### src/rtl/fb_pkg.sv
// rtl/fb_pkg.sv - shared frame buffer geometry constants and writer FSM state type
//
// Purpose: one place for the banked 320x240 frame buffer layout, used by the
// write controller and by the VGA read-address logic.
package fb_pkg;

  localparam int H_RES      = 320;
  localparam int V_RES      = 240;
  localparam int BANKS      = 16;
  localparam int BANK_BITS  = 4;
  localparam int ADDR_WIDTH = 13;
  localparam int DATA_WIDTH = 12;
  localparam int DEPTH      = 4800;
  localparam int X_WIDTH    = 9;
  localparam int Y_WIDTH    = 8;

  typedef enum logic {
    IDLE  = 1'b0,
    CLEAR = 1'b1
  } fb_state_t;

endpackage

### src/rtl/fb_addr_map.sv
// rtl/fb_addr_map.sv - combinational pixel (x, y) to bank/word address mapping
//
// Purpose: bank = y mod BANKS, addr = (y div BANKS) * H_RES + x.
// Ports:
//   i_x, i_y     pixel coordinate
//   o_in_range   coordinate lies inside the visible frame
//   o_bank       bank index (low y bits)
//   o_addr       word address inside the bank
module fb_addr_map
  import fb_pkg::*;
(
  input  logic [X_WIDTH-1:0]    i_x,
  input  logic [Y_WIDTH-1:0]    i_y,
  output logic                  o_in_range,
  output logic [BANK_BITS-1:0]  o_bank,
  output logic [ADDR_WIDTH-1:0] o_addr
);

  logic [ADDR_WIDTH:0] w_row;
  logic [ADDR_WIDTH:0] w_sum;

  assign w_row = {{(ADDR_WIDTH+1-(Y_WIDTH-BANK_BITS)){1'b0}}, i_y[Y_WIDTH-1:BANK_BITS]};

  // Row times 320 as (row << 8) + (row << 6); one spare bit catches overflow.
  assign w_sum = (w_row << 8) + (w_row << 6) + {{(ADDR_WIDTH+1-X_WIDTH){1'b0}}, i_x};

  assign o_in_range = (i_x < X_WIDTH'(H_RES)) && (i_y < Y_WIDTH'(V_RES)) && !w_sum[ADDR_WIDTH];
  assign o_bank     = i_y[BANK_BITS-1:0];
  assign o_addr     = w_sum[ADDR_WIDTH-1:0];

endmodule

### src/rtl/fb_writer.sv
// rtl/fb_writer.sv - write-side controller for the banked frame buffer
//
// Purpose: registers pixel writes onto one-hot per-bank write enables and
// runs a full-frame fill engine.
// Ports:
//   clk, rst_n               clock, asynchronous active-low reset
//   i_valid/o_ready          pixel request handshake; i_x, i_y, i_color payload
//   i_clear, i_fill_color    fill request and its colour
//   o_we, o_addr, o_data     bank write port (one-hot/all-ones enable, shared addr/data)
//   o_busy                   fill in progress
//   o_clear_done             pulse after the last fill write
//   o_frame_done             pulse with the write of the bottom-right pixel
//   o_drop_cnt               saturating count of out-of-range requests
module fb_writer
  import fb_pkg::*;
(
  input  logic                  clk,
  input  logic                  rst_n,
  input  logic                  i_valid,
  output logic                  o_ready,
  input  logic [X_WIDTH-1:0]    i_x,
  input  logic [Y_WIDTH-1:0]    i_y,
  input  logic [DATA_WIDTH-1:0] i_color,
  input  logic                  i_clear,
  input  logic [DATA_WIDTH-1:0] i_fill_color,
  output logic [BANKS-1:0]      o_we,
  output logic [ADDR_WIDTH-1:0] o_addr,
  output logic [DATA_WIDTH-1:0] o_data,
  output logic                  o_busy,
  output logic                  o_clear_done,
  output logic                  o_frame_done,
  output logic [15:0]           o_drop_cnt
);

  fb_state_t             r_state, w_state_nx;
  logic [ADDR_WIDTH-1:0] r_cnt, w_cnt_nx;
  logic [DATA_WIDTH-1:0] r_fill, w_fill_nx;
  logic [BANKS-1:0]      r_we, w_we_nx;
  logic [ADDR_WIDTH-1:0] r_addr, w_addr_nx;
  logic [DATA_WIDTH-1:0] r_data, w_data_nx;
  logic                  r_clear_done, w_clear_done_nx;
  logic                  r_frame_done, w_frame_done_nx;
  logic [15:0]           r_drop_cnt, w_drop_cnt_nx;

  logic                  w_accept;
  logic                  w_in_range;
  logic [BANK_BITS-1:0]  w_bank;
  logic [ADDR_WIDTH-1:0] w_map_addr;

  fb_addr_map u_addr_map (
    .i_x        (i_x),
    .i_y        (i_y),
    .o_in_range (w_in_range),
    .o_bank     (w_bank),
    .o_addr     (w_map_addr)
  );

  assign o_ready  = rst_n && (r_state == IDLE);
  assign w_accept = i_valid && o_ready;

  always_comb begin
    w_state_nx      = r_state;
    w_cnt_nx        = r_cnt;
    w_fill_nx       = r_fill;
    w_we_nx         = '0;
    w_addr_nx       = r_addr;
    w_data_nx       = r_data;
    w_clear_done_nx = 1'b0;
    w_frame_done_nx = 1'b0;
    w_drop_cnt_nx   = r_drop_cnt;
    case (r_state)
      IDLE: begin
        w_cnt_nx = '0;
        if (w_accept) begin
          if (w_in_range) begin
            w_we_nx         = BANKS'(1) << w_bank;
            w_addr_nx       = w_map_addr;
            w_data_nx       = i_color;
            w_frame_done_nx = (i_x == X_WIDTH'(H_RES-1)) && (i_y == Y_WIDTH'(V_RES-1));
          end else if (r_drop_cnt != 16'hFFFF) begin
            w_drop_cnt_nx = r_drop_cnt + 16'd1;
          end
        end
        // A pixel accepted alongside the clear still issues; the fill follows it.
        if (i_clear) begin
          w_fill_nx  = i_fill_color;
          w_state_nx = CLEAR;
        end
      end
      CLEAR: begin
        // r_cnt reaching DEPTH means the last fill word went out last cycle.
        if (r_cnt == ADDR_WIDTH'(DEPTH)) begin
          w_clear_done_nx = 1'b1;
          w_cnt_nx        = '0;
          w_state_nx      = IDLE;
        end else begin
          w_we_nx   = '1;
          w_addr_nx = r_cnt;
          w_data_nx = r_fill;
          w_cnt_nx  = r_cnt + ADDR_WIDTH'(1);
        end
      end
      default: w_state_nx = IDLE;
    endcase
  end

  always_ff @(posedge clk or negedge rst_n) begin
    if (!rst_n) begin
      r_state      <= IDLE;
      r_cnt        <= '0;
      r_fill       <= '0;
      r_we         <= '0;
      r_addr       <= '0;
      r_data       <= '0;
      r_clear_done <= 1'b0;
      r_frame_done <= 1'b0;
      r_drop_cnt   <= '0;
    end else begin
      r_state      <= w_state_nx;
      r_cnt        <= w_cnt_nx;
      r_fill       <= w_fill_nx;
      r_we         <= w_we_nx;
      r_addr       <= w_addr_nx;
      r_data       <= w_data_nx;
      r_clear_done <= w_clear_done_nx;
      r_frame_done <= w_frame_done_nx;
      r_drop_cnt   <= w_drop_cnt_nx;
    end
  end

  assign o_we         = r_we;
  assign o_addr       = r_addr;
  assign o_data       = r_data;
  assign o_busy       = (r_state == CLEAR);
  assign o_clear_done = r_clear_done;
  assign o_frame_done = r_frame_done;
  assign o_drop_cnt   = r_drop_cnt;

endmodule

### config.mk
export PLATFORM = ihp-sg13g2
export DESIGN_NAME = fb_writer
export DESIGN_NICKNAME = d
export VERILOG_FILES = /design/src/rtl/fb_pkg.sv /design/src/rtl/fb_addr_map.sv /design/src/rtl/fb_writer.sv
export SDC_FILE = /design/constraint.sdc
export NUM_CORES = 1
export LEC_CHECK = 0
export ABC_AREA = 0
export BUFFER_PORTS_ARGS = -buffer_cell sg13g2_buf_2
export CAP_MARGIN = 20
export CORE_MARGIN = 22
export CORE_UTILIZATION = 54
export DETAILED_ROUTE_END_ITERATION = 10
export HOLD_SLACK_MARGIN = 0.02
export PLACE_DENSITY = 0.79
export SKIP_LAST_GASP = 1
export SYNTH_ARGS = -nofsm -noshare
export SYNTH_HDL_FRONTEND = slang
export SYNTH_SLANG_ARGS = --single-unit
### constraint.sdc
create_clock -name clk -period 1.8 [get_ports clk]
set_clock_uncertainty 0.15 [all_clocks]
set_input_delay 0.09 -clock clk [delete_from_list [all_inputs] [get_ports clk]]
set_output_delay 0.09 -clock clk [all_outputs]
set_load 0.01 [all_outputs]
==> results.sh, run 1 <==
export IMPL_outcome="complete, but fails checks"
export IMPL_failed_checks="fanout limit"
export IMPL_fp_dieW_um=161
export IMPL_track_usage_pct=8.56
export IMPL_drv_slew=0
export IMPL_critPathArrivalTime_ns=1.74
export IMPL_syn_area_mm2=0.00744
export IMPL_ant_nets=0
export IMPL_reg2regPathDepth=7
export IMPL_cts_buffer_depth=2
export IMPL_drv_fanout=1
export IMPL_leakage_nw=307
export IMPL_path_clk_slew_ns=0.04
export IMPL_p_total_mw=3.92
export IMPL_multi_input_area_mm2=0.00299
export IMPL_holdCritPathClass="in -> reg"
export IMPL_tap_cells=0
export IMPL_max_freq_mhz=597
export IMPL_slowest_stage="dlygate4sd3_1"
export IMPL_portBuffers=105
export IMPL_drtIter0Drc=234
export IMPL_slew_headroom_pct=87.3
export IMPL_max_stage_delay_ns=0.38
export IMPL_antenna_found_initial=0
export IMPL_nFillCells=540
export IMPL_drtPass1Iterations=4
export IMPL_grt_max_degree=17
export IMPL_synth_fp_nets=410
export IMPL_hold_path_startpoint="i_x[7]"
export IMPL_area_growth_pct=30.8
export IMPL_dp_cells=489
export IMPL_yosysTopAreaCellShare_pct=55.9
export IMPL_r2r_start="r_cnt[0]"
export IMPL_grt_pass1_wl_um=25100
export IMPL_finalWorstSetupSlack_ns=0.126
export IMPL_rsz0062_at_grt="false"
export IMPL_cts_max_level=4
export IMPL_worstSetupPathType="reg -> reg"
export IMPL_worst_r2r_endpoint="o_we[2]"
export IMPL_cts_root_buf="buf_4"
export IMPL_vias=3409
export IMPL_min_to="o_addr[10]"
export IMPL_syn_area_per_cell_um2=20.4
export IMPL_synthTopCellsByArea="dfrbpq_1, mux2_1, xnor2_1"
export IMPL_drc=0
export IMPL_worst_setup_path_end_kind="register"
export IMPL_dp_hpwl_um=12000
export IMPL_seq_area_mm2=0.00416
export IMPL_routed_wl_um=16200
export IMPL_synth_seq_area_share_pct=55.9
export IMPL_drive_above_1_share_pct=22.8
export IMPL_start_util_pct=56.1
export IMPL_layoutNonFillerInstCount=569
export IMPL_synth_top_area_cell="dfrbpq_1"
export IMPL_powerDensity_mw_per_mm2=403
export IMPL_fp_dieH_um=161
export IMPL_utilization_pct=73.3
export IMPL_peakVddDrop_mv=5.32
export IMPL_maxCapViolations=0
export IMPL_clock_sinks=85
export IMPL_reg2reg_setup_slack_ns=0.13
export IMPL_crit_path_frequent_cell="o21ai_1"
export IMPL_hold_path_depth=5
export IMPL_viasPerCell=5.99
export IMPL_pre_cts_slack_ns=0.291
export IMPL_rows=30
export IMPL_wl_metal2_um=8760
export IMPL_setup_viol=0
export IMPL_synth_main_ff_cell="dfrbpq_1"
export IMPL_fin_crit_sh_pct=93.0
export IMPL_ys_types=33
export IMPL_clk_latency_ns=0.33
export IMPL_start_kind="register"
export IMPL_grt_pass1_vias=3564
export IMPL_worst_slew_pin_slew_ns=0.319
export IMPL_nNetsFinal=605
export IMPL_cts_buffers=17
export IMPL_required_ns=1.87
export IMPL_synth_warnings=1
export IMPL_path_cells="nor4_1 -> nand3_1 -> o21ai_1 -> buf_2 -> buf_1 -> o21ai_1 -> dlygate4sd3_1"
export IMPL_syn_instance_count=365
export IMPL_tns_ns=0
export IMPL_core_area_mm2=0.0133
export IMPL_finalCriticalPeriod_ns=1.67
export IMPL_die_area_mm2=0.0261
export IMPL_dr_wl_metal4_um=420
export IMPL_top_level_ports=106
export IMPL_grt_ovfl_total=0
export IMPL_wl_metal3_um=7010
export IMPL_cts_tree="built"
export IMPL_yosys_register_bits=85
export IMPL_antennaDiodeCount=0
export IMPL_place_congestion=0.595
export IMPL_hold_viol=0
export IMPL_crit_fanout=8
export IMPL_wl_per_cell_um=28.5
-- kinds of logic after synthesis --
logic type             after synthesis  synth area share (%)
buffers and inverters               29                  3.92
AND/OR/NAND/NOR                    118                  14.8
AO/OA/AOI/OAI                       50                  6.58
XOR/XNOR                            30                  5.85
flip-flops                          85                  55.9
multiplexers                        53                  12.9
-- placed cells by master (no fill, tap or decap), drive strengths merged, types with 6 or more instances in the layout --
cell type	instances
nand4	16
xor2	9
dfrbpq	85
a22oi	6
nand2b	10
nand3	12
buf	161
o21ai	31
nor3	8
nor2	25
mux2	53
dlygate4sd3	51
nand2	19
inv	21
a21oi	9
xnor2	21
-- synth_stat cells, types with 2 or more instances --
master	count
and4_1	2
or2_1	3
xnor2_1	21
inv_1	10
nand2b_1	10
nand4_1	16
mux2_1	53
or3_1	2
and3_1	2
xor2_1	9
buf_1	12
buf_16	2
a221oi_1	3
nor4_1	3
nor2b_1	4
or4_1	2
nor3_1	7
nand2_1	19
a22oi_1	6
nor2_1	25
and2_1	4
o21ai_1	31
buf_2	4
nand3_1	12
a21oi_1	8
dfrbpq_1	85
nand3b_1	4
-- report_power, final --
group	switching (mW)	total [mW]	internal (mW)
sequential	0.0105	2.51	2.50
combinational	0.103	0.234	0.131
clock	0.482	1.17	0.688
total	0.595	3.92	3.32
-- worst max-delay path by stage --
stage               slack, ns  depth (start not counted)     start         end
finish                   0.13                          7  r_cnt[0]     o_we[2]
global route             0.03                          7  r_cnt[0]     o_we[2]
CTS                      0.09                          7  r_cnt[0]     o_we[5]
detailed placement       0.29                          7  r_cnt[0]    o_we[13]
global placement         0.31                          7  r_cnt[0]     o_we[8]
floorplan                0.38                          8  r_cnt[0]  o_data[10]
-- per-layer routing --
| metal | vias to the layer above | share of wire, % | global-route usage [%] |
|---|---|---|---|
| Metal1 | 1758 | - | - |
| Metal2 | 1564 | 54 | 22.3 |
| Metal3 | 87 | 43 | 13.0 |
| Metal4 | 0 | 2.6 | 0 |
| Metal5 | - | 0 | 0 |
-- what timing repair did --
item,4_1_cts,5_1_grt
setup buffers,0,1
hold buffers,51,0
endpoints found under the hold margin,67,0
gates resized for setup,0,1
endpoints found under the setup margin,0,2
-- critical path: cells and delay by family (launching register included) --
family                 cells  cell delay [ns]
AO/OA/AOI/OAI              2             0.20
flip-flops                 1             0.23
AND/OR/NAND/NOR            2             0.31
buffers and inverters      3             0.66
-- sequential cells by signal, summed over array words and instances (netlist names) --
name	cells
o_addr	13
r_cnt	13
o_frame_done	1
r_fill	12
o_clear_done	1
o_drop_cnt	16
o_data	12
o_busy	1
o_we	16
-- layout make-up --
cell class | instances | area share, %
Sequential cell | 85 | 42.8
Clock inverter | 11 | 0.615
Inverter | 10 | 0.559
Timing Repair Buffer | 195 | 21.3
Multi-Input combinational cell | 251 | 30.7
Clock buffer | 17 | 4.03
-- per-stage QoR --
step | instance area, um^2 | hold slack [ns]
global route | 9730 | 0.0444
finish | 9730 | 0.0276
detailed placement | 8440 | 0.132
floorplan | 7440 | 0.0370
CTS | 9730 | 0.0225
global placement | 8440 | 0.132
(Power assumes the default switching activity.)
==> run 2, diff against run 1 <==
Settings changed: ABC_AREA 0 to 1.
==> run 2 against run 1 <==
The run still ends with fanout limit unresolved; critical path depth is 1 higher; combinational power is 23% lower; setup slack got worse by 0.040 ns; global-route usage about the same; worst hold slack gained 0.033 ns; routed wire length barely moved; cell area down 0.99%; sequential power fell by 2%; synthesized area is 4.6% lower; register-to-register slack got worse by 0.04 ns; sequential share of layout area increased by 0.45 points.
==> results.sh, run 2 <==
export IMPL_outcome="complete, but fails checks"
export IMPL_failed_checks="fanout limit"
export IMPL_hold_path_startpoint="i_y[4]"
export IMPL_drv_fanout=1
export IMPL_top_level_ports=106
export IMPL_vias=3679
export IMPL_portBuffers=105
export IMPL_yosysTopAreaCellShare_pct=58.6
export IMPL_yosys_register_bits=85
export IMPL_dp_cells=538
export IMPL_maxCapViolations=0
export IMPL_drtPass1Iterations=4
export IMPL_clk_latency_ns=0.33
export IMPL_cts_tree="built"
export IMPL_ant_nets=0
export IMPL_area_growth_pct=35.6
export IMPL_nFillCells=516
export IMPL_dp_hpwl_um=11600
export IMPL_start_kind="primary input"
export IMPL_syn_area_per_cell_um2=17.2
export IMPL_fp_dieW_um=159
export IMPL_finalCriticalPeriod_ns=1.71
export IMPL_required_ns=1.87
export IMPL_cts_max_level=4
export IMPL_grt_ovfl_total=0
export IMPL_synth_fp_nets=457
export IMPL_yosysMostFrequentCell="dfrbpq_1"
export IMPL_setup_viol=0
export IMPL_synth_top_area_cell="dfrbpq_1"
export IMPL_drive_above_1_share_pct=23.0
export IMPL_min_to="o_addr[7]"
export IMPL_cts_buffer_depth=2
export IMPL_ys_types=26
export IMPL_worst_r2r_endpoint="o_drop_cnt[9]"
export IMPL_drc=0
export IMPL_start_util_pct=54.8
export IMPL_utilization_pct=74.4
export IMPL_reg2regPathDepth=10
export IMPL_routed_wl_um=16200
export IMPL_r2r_start="o_drop_cnt[1]"
export IMPL_fp_dieH_um=159
export IMPL_syn_instance_count=412
export IMPL_track_usage_pct=8.52
export IMPL_cts_buffers=17
export IMPL_grt_pass1_wl_um=24600
export IMPL_synthTopCellsByArea="dfrbpq_1, o21ai_1, nor2_1"
export IMPL_synth_common_cells="dfrbpq_1, nor2_1, o21ai_1"
export IMPL_wl_metal2_um=8960
export IMPL_fin_crit_sh_pct=95.2
export IMPL_nNetsFinal=662
export IMPL_rows=30
export IMPL_layout_commonest_cell="buf_2"
export IMPL_seq_power_share_pct=64.4
export IMPL_hold_viol=0
export IMPL_tap_cells=0
export IMPL_grt_max_degree=17
export IMPL_antennaDiodeCount=0
export IMPL_worst_setup_path_end_kind="register"
export IMPL_place_congestion=0.550
export IMPL_viasPerCell=5.88
export IMPL_cts_root_buf="buf_4"
export IMPL_worst_slew_pin_slew_ns=0.242
export IMPL_clock_sinks=85
export IMPL_worstSetupPathType="in -> reg"
export IMPL_synth_warnings=1
export IMPL_peakVddDrop_mv=6.85
export IMPL_hold_path_depth=5
export IMPL_swShare_pct=14.9
export IMPL_p_sw_uw=567
export IMPL_tns_ns=0
export IMPL_path_clk_slew_ns=0.04
export IMPL_antenna_found_initial=0
export IMPL_wl_metal3_um=6440
export IMPL_drtIter0Drc=246
export IMPL_synth_main_ff_cell="dfrbpq_1"
export IMPL_syn_area_mm2=0.00711
export IMPL_holdCritPathClass="in -> reg"
export IMPL_max_freq_mhz=583
export IMPL_clkPwrFrac_pct=30.9
export IMPL_crit_fanout=8
export IMPL_slew_headroom_pct=90.4
export IMPL_synth_seq_area_share_pct=58.6
export IMPL_die_area_mm2=0.0252
export IMPL_core_area_mm2=0.0130
export IMPL_dr_wl_metal4_um=769
export IMPL_intPower_mw=3.25
export IMPL_drv_slew=0
export IMPL_leakage_nw=293
export IMPL_reg2reg_setup_slack_ns=0.09
export IMPL_wl_per_cell_um=25.8
export IMPL_grt_pass1_vias=3664
export IMPL_layoutNonFillerInstCount=626
export IMPL_p_comb_share_pct=4.7
export IMPL_final_cell_mix="buf_2, dfrbpq_1, dlygate4sd3_1"
export IMPL_powerDensity_mw_per_mm2=396
export IMPL_critPathArrivalTime_ns=1.78
## run 2: cell types whose count changed in the layout (fill, tap and decap cells not counted), sizes merged, moves of 4 or more
cell    delta
o21ai     +10
inv       +31
mux2      -41
xnor2      -7
xor2       -6
nor2      +27
nand4     -11
a21oi     +22
nand2     +13
nor2b      +4
nor3      +10
nand2b    +10
## run 2: cell type report
cell class / count / area (um^2) / share of cell area [%]
flip-flops and latches: 85 / 4170 / 43.2
multi-input cells: 271 / 2640 / 27.4
repair buffers: 201 / 2150 / 22.3
clock buffers: 17 / 392 / 4.07
inverters: 41 / 229 / 2.37
clock inverters: 11 / 59.9 / 0.621
## run 2: how the worst max path moves through the flow
stage / startpoint / end / depth (start not counted)
after floorplan: o_drop_cnt[0] / o_drop_cnt[9] / 9
final: i_y[3] / o_we[7] / 8
after global placement: r_cnt[3] / o_data[11] / 10
after global routing: o_drop_cnt[1] / o_drop_cnt[14] / 10
after detailed placement: o_drop_cnt[0] / o_drop_cnt[9] / 9
after CTS: r_cnt[3] / o_we[1] / 9
## run 2: critical path: stages
cell	delay [ns]
dlygate4sd3_1	0.36
buf_2	0.12
inv_1	0.05
buf_1	0.18
nand3_1	0.13
dlygate4sd3_1	0.41
o21ai_1	0.07
dlygate4sd3_1	0.37
## run 2: cell families (layout without fill, tap and decap cells)
group | after synthesis | count (layout) | synth area share [%]
AOI/OAI and AO/OA | 83 | 83 | 11.0
xor gates and xnor gates | 17 | 17 | 3.47
buffers and inverters | 56 | 270 | 4.75
DFF | 85 | 85 | 58.6
muxes | 12 | 12 | 3.06
and+or+nand+nor | 159 | 159 | 19.2
## run 2: what timing repair did
item | CTS | global route
setup buffers | 0 | 6
setup endpoints to repair | 0 | 26
hold endpoints to repair | 58 | 1
hold buffers | 53 | 1
gates resized for setup | 0 | 11
## run 2: metal layers
metal / vias up / global-route usage [%] / part of all wire [%]
Metal4: 6 / 0.430 / 4.8
Metal2: 1693 / 23.1 / 55
Metal1: 1854 / - / -
Metal3: 126 / 12.0 / 40
Metal5: - / 0 / 0.068
## run 2: power groups by stage
stage                     Sequential, mW  Clock (mW)  Combinational (mW)
after floorplan                     2.48           0              0.0405
after global placement              2.48           0               0.112
after detailed placement            2.48           0               0.115
after CTS                           2.45        1.20               0.175
after global routing                2.45        1.27               0.194
final                               2.46        1.18               0.180
## run 2: per-stage QoR
step / hold WS (ns) / total power, mW / setup slack, ns / area (um^2)
after global placement: 0.131 / 2.59 / 0.148 / 8210
after global routing: 0.0683 / 3.91 / -0.0423 / 9640
after floorplan: 0.0354 / 2.52 / 0.299 / 7110
after CTS: 0.0343 / 3.83 / 0.0123 / 9530
after detailed placement: 0.132 / 2.60 / 0.0766 / 8210
final: 0.0604 / 3.81 / 0.0861 / 9640
==> run 3, diff against run 2 <==
Settings changed: BUFFER_PORTS_ARGS -buffer_cell sg13g2_buf_2 to -buffer_cell sg13g2_buf_1, CORE_ASPECT_RATIO from default to 1.4.
==> run 3 against run 2 <==
The flow still finishes with violations (fanout limit); flip-flop and latch count stayed put; critical endpoint is now o_we[10]; worst hold slack improved by 0.0021 ns; global-route usage up 0.42 points; critical path depth grew 2; routed wire length decreased by 2.0%; sequential share of layout area is 1.7 points higher; non-clock buffer count is 11 lower; largest power group unchanged; largest cell class unchanged; clock-buffer cell count did not move; via count shrank 0.41%; die area up 0.57%; cell area shrank 3.8%.
==> results.sh, run 3 (synthesis gave the netlist of run 2 again) <==
export IMPL_viasPerCell=5.96
export IMPL_worstSetupPathType="in -> reg"
export IMPL_start_kind="primary input"
export IMPL_drtIter0Drc=256
export IMPL_worst_slew_pin_slew_ns=0.331
export IMPL_layout_commonest_cell="buf_1"
export IMPL_worst_setup_path_end_kind="register"
export IMPL_outcome="complete, but fails checks"
export IMPL_drc=0
export IMPL_antennaDiodeCount=0
export IMPL_drtPass1Iterations=4
export IMPL_drv_fanout=1
export IMPL_ant_nets=0
export IMPL_required_ns=1.85
export IMPL_top_level_ports=106
export IMPL_layoutNonFillerInstCount=615
export IMPL_dp_cells=539
export IMPL_cts_max_level=4
export IMPL_dp_hpwl_um=11400
export IMPL_grt_max_degree=17
export IMPL_core_area_mm2=0.0128
export IMPL_drv_slew=0
export IMPL_critical_path_startpoint="i_y[6]"
export IMPL_hold_path_depth=5
export IMPL_die_area_mm2=0.0253
export IMPL_setup_viol=0
export IMPL_nFillCells=519
export IMPL_antenna_found_initial=0
export IMPL_place_congestion=0.547
export IMPL_peakVddDrop_mv=3.49
export IMPL_nNetsFinal=651
export IMPL_track_usage_pct=8.94
export IMPL_clock_sinks=85
export IMPL_fp_dieW_um=141
export IMPL_fp_dieH_um=180
export IMPL_utilization_pct=72.6
export IMPL_leakage_nw=291
export IMPL_wl_per_cell_um=25.8
export IMPL_grt_pass1_vias=3610
export IMPL_cts_tree="built"
export IMPL_path_clk_slew_ns=0.04
export IMPL_failed_checks="fanout limit"
export IMPL_routed_wl_um=15900
export IMPL_powerDensity_mw_per_mm2=411
export IMPL_critPathArrivalTime_ns=1.77
export IMPL_vias=3664
export IMPL_portBuffers=105
export IMPL_r2r_start="o_drop_cnt[0]"
export IMPL_holdWs_ns=0.0624
export IMPL_hold_viol=0
export IMPL_cts_buffers=17
export IMPL_area_growth_pct=30.4
export IMPL_tap_cells=0
export IMPL_drive_above_1_share_pct=5.69
export IMPL_start_util_pct=55.7
export IMPL_final_cell_mix="buf_1, dfrbpq_1, inv_1"
export IMPL_clk_latency_ns=0.33
export IMPL_cts_buffer_depth=2
export IMPL_hold_path_startpoint="i_y[4]"
export IMPL_holdCritPathClass="in -> reg"
export IMPL_rows=35
export IMPL_fin_crit_sh_pct=95.5
export IMPL_p_total_mw=3.81
export IMPL_cts_root_buf="buf_4"
export IMPL_slew_headroom_pct=86.8
export IMPL_finalCriticalPeriod_ns=1.72
export IMPL_maxCapViolations=0
export IMPL_max_freq_mhz=582
export IMPL_grt_pass1_wl_um=24200
export IMPL_grt_ovfl_total=0
export IMPL_crit_fanout=5
export IMPL_reg2regPathDepth=10
run 3: cell type report:
cell class	count	area, um^2	area share [%]
sequential	85	4160	44.9
multi-input combinational	271	2610	28.1
timing repair buffer	190	1820	19.6
clock buffer	17	392	4.23
inverter	41	229	2.47
clock inverter	11	59.9	0.646
run 3: worst max-delay path, cell delays in order:
cell	delay, ns
dlygate4sd3_1	0.36
buf_1	0.10
nand2_1	0.09
inv_1	0.09
a22oi_1	0.11
nand2b_1	0.18
nor2_2	0.14
nand3_1	0.08
dlygate4sd3_1	0.42
o21ai_1	0.11
run 3: metal layers:
layer / track usage (%) / vias to the layer above / routed length (um)
Metal2: 25.9 / 1684 / 8880
Metal3: 11.1 / 142 / 5760
Metal5: 0 / - / 20
Metal1: - / 1836 / -
Metal4: 0.942 / 2 / 1200
run 3: final timing paths:
path                                       to  slack [ns]
max in group asynchronous            o_we[13]        0.25
worst min-delay path                o_addr[7]        0.06
worst max-delay path                 o_we[10]        0.08
worst min register to register       r_cnt[0]        0.14
min in group asynchronous           r_cnt[12]        0.32
worst max register to register  o_drop_cnt[9]        0.11
run 3: power breakdown:
part | switching, mW | internal (mW) | total, mW
clock | 0.494 | 0.688 | 1.18
combinational | 0.0757 | 0.0920 | 0.168
sequential | 0 | 2.46 | 2.46
run 3: what timing repair did:
item,CTS,global route
hold endpoints to repair,56,0
setup buffers,0,1
resized for setup,0,6
hold buffers,47,0
setup endpoints to repair,0,27
run 3: stage by stage:
step / setup slack, ns / cell area [um^2] / TNS [ns]
floorplan: 0.299 / 7110 / 0
global placement: 0.210 / 8030 / 0
detailed placement: 0.110 / 8030 / 0
CTS: 0.0889 / 9250 / 0
global route: -0.0565 / 9270 / -0.181
finish: 0.0811 / 9270 / 0
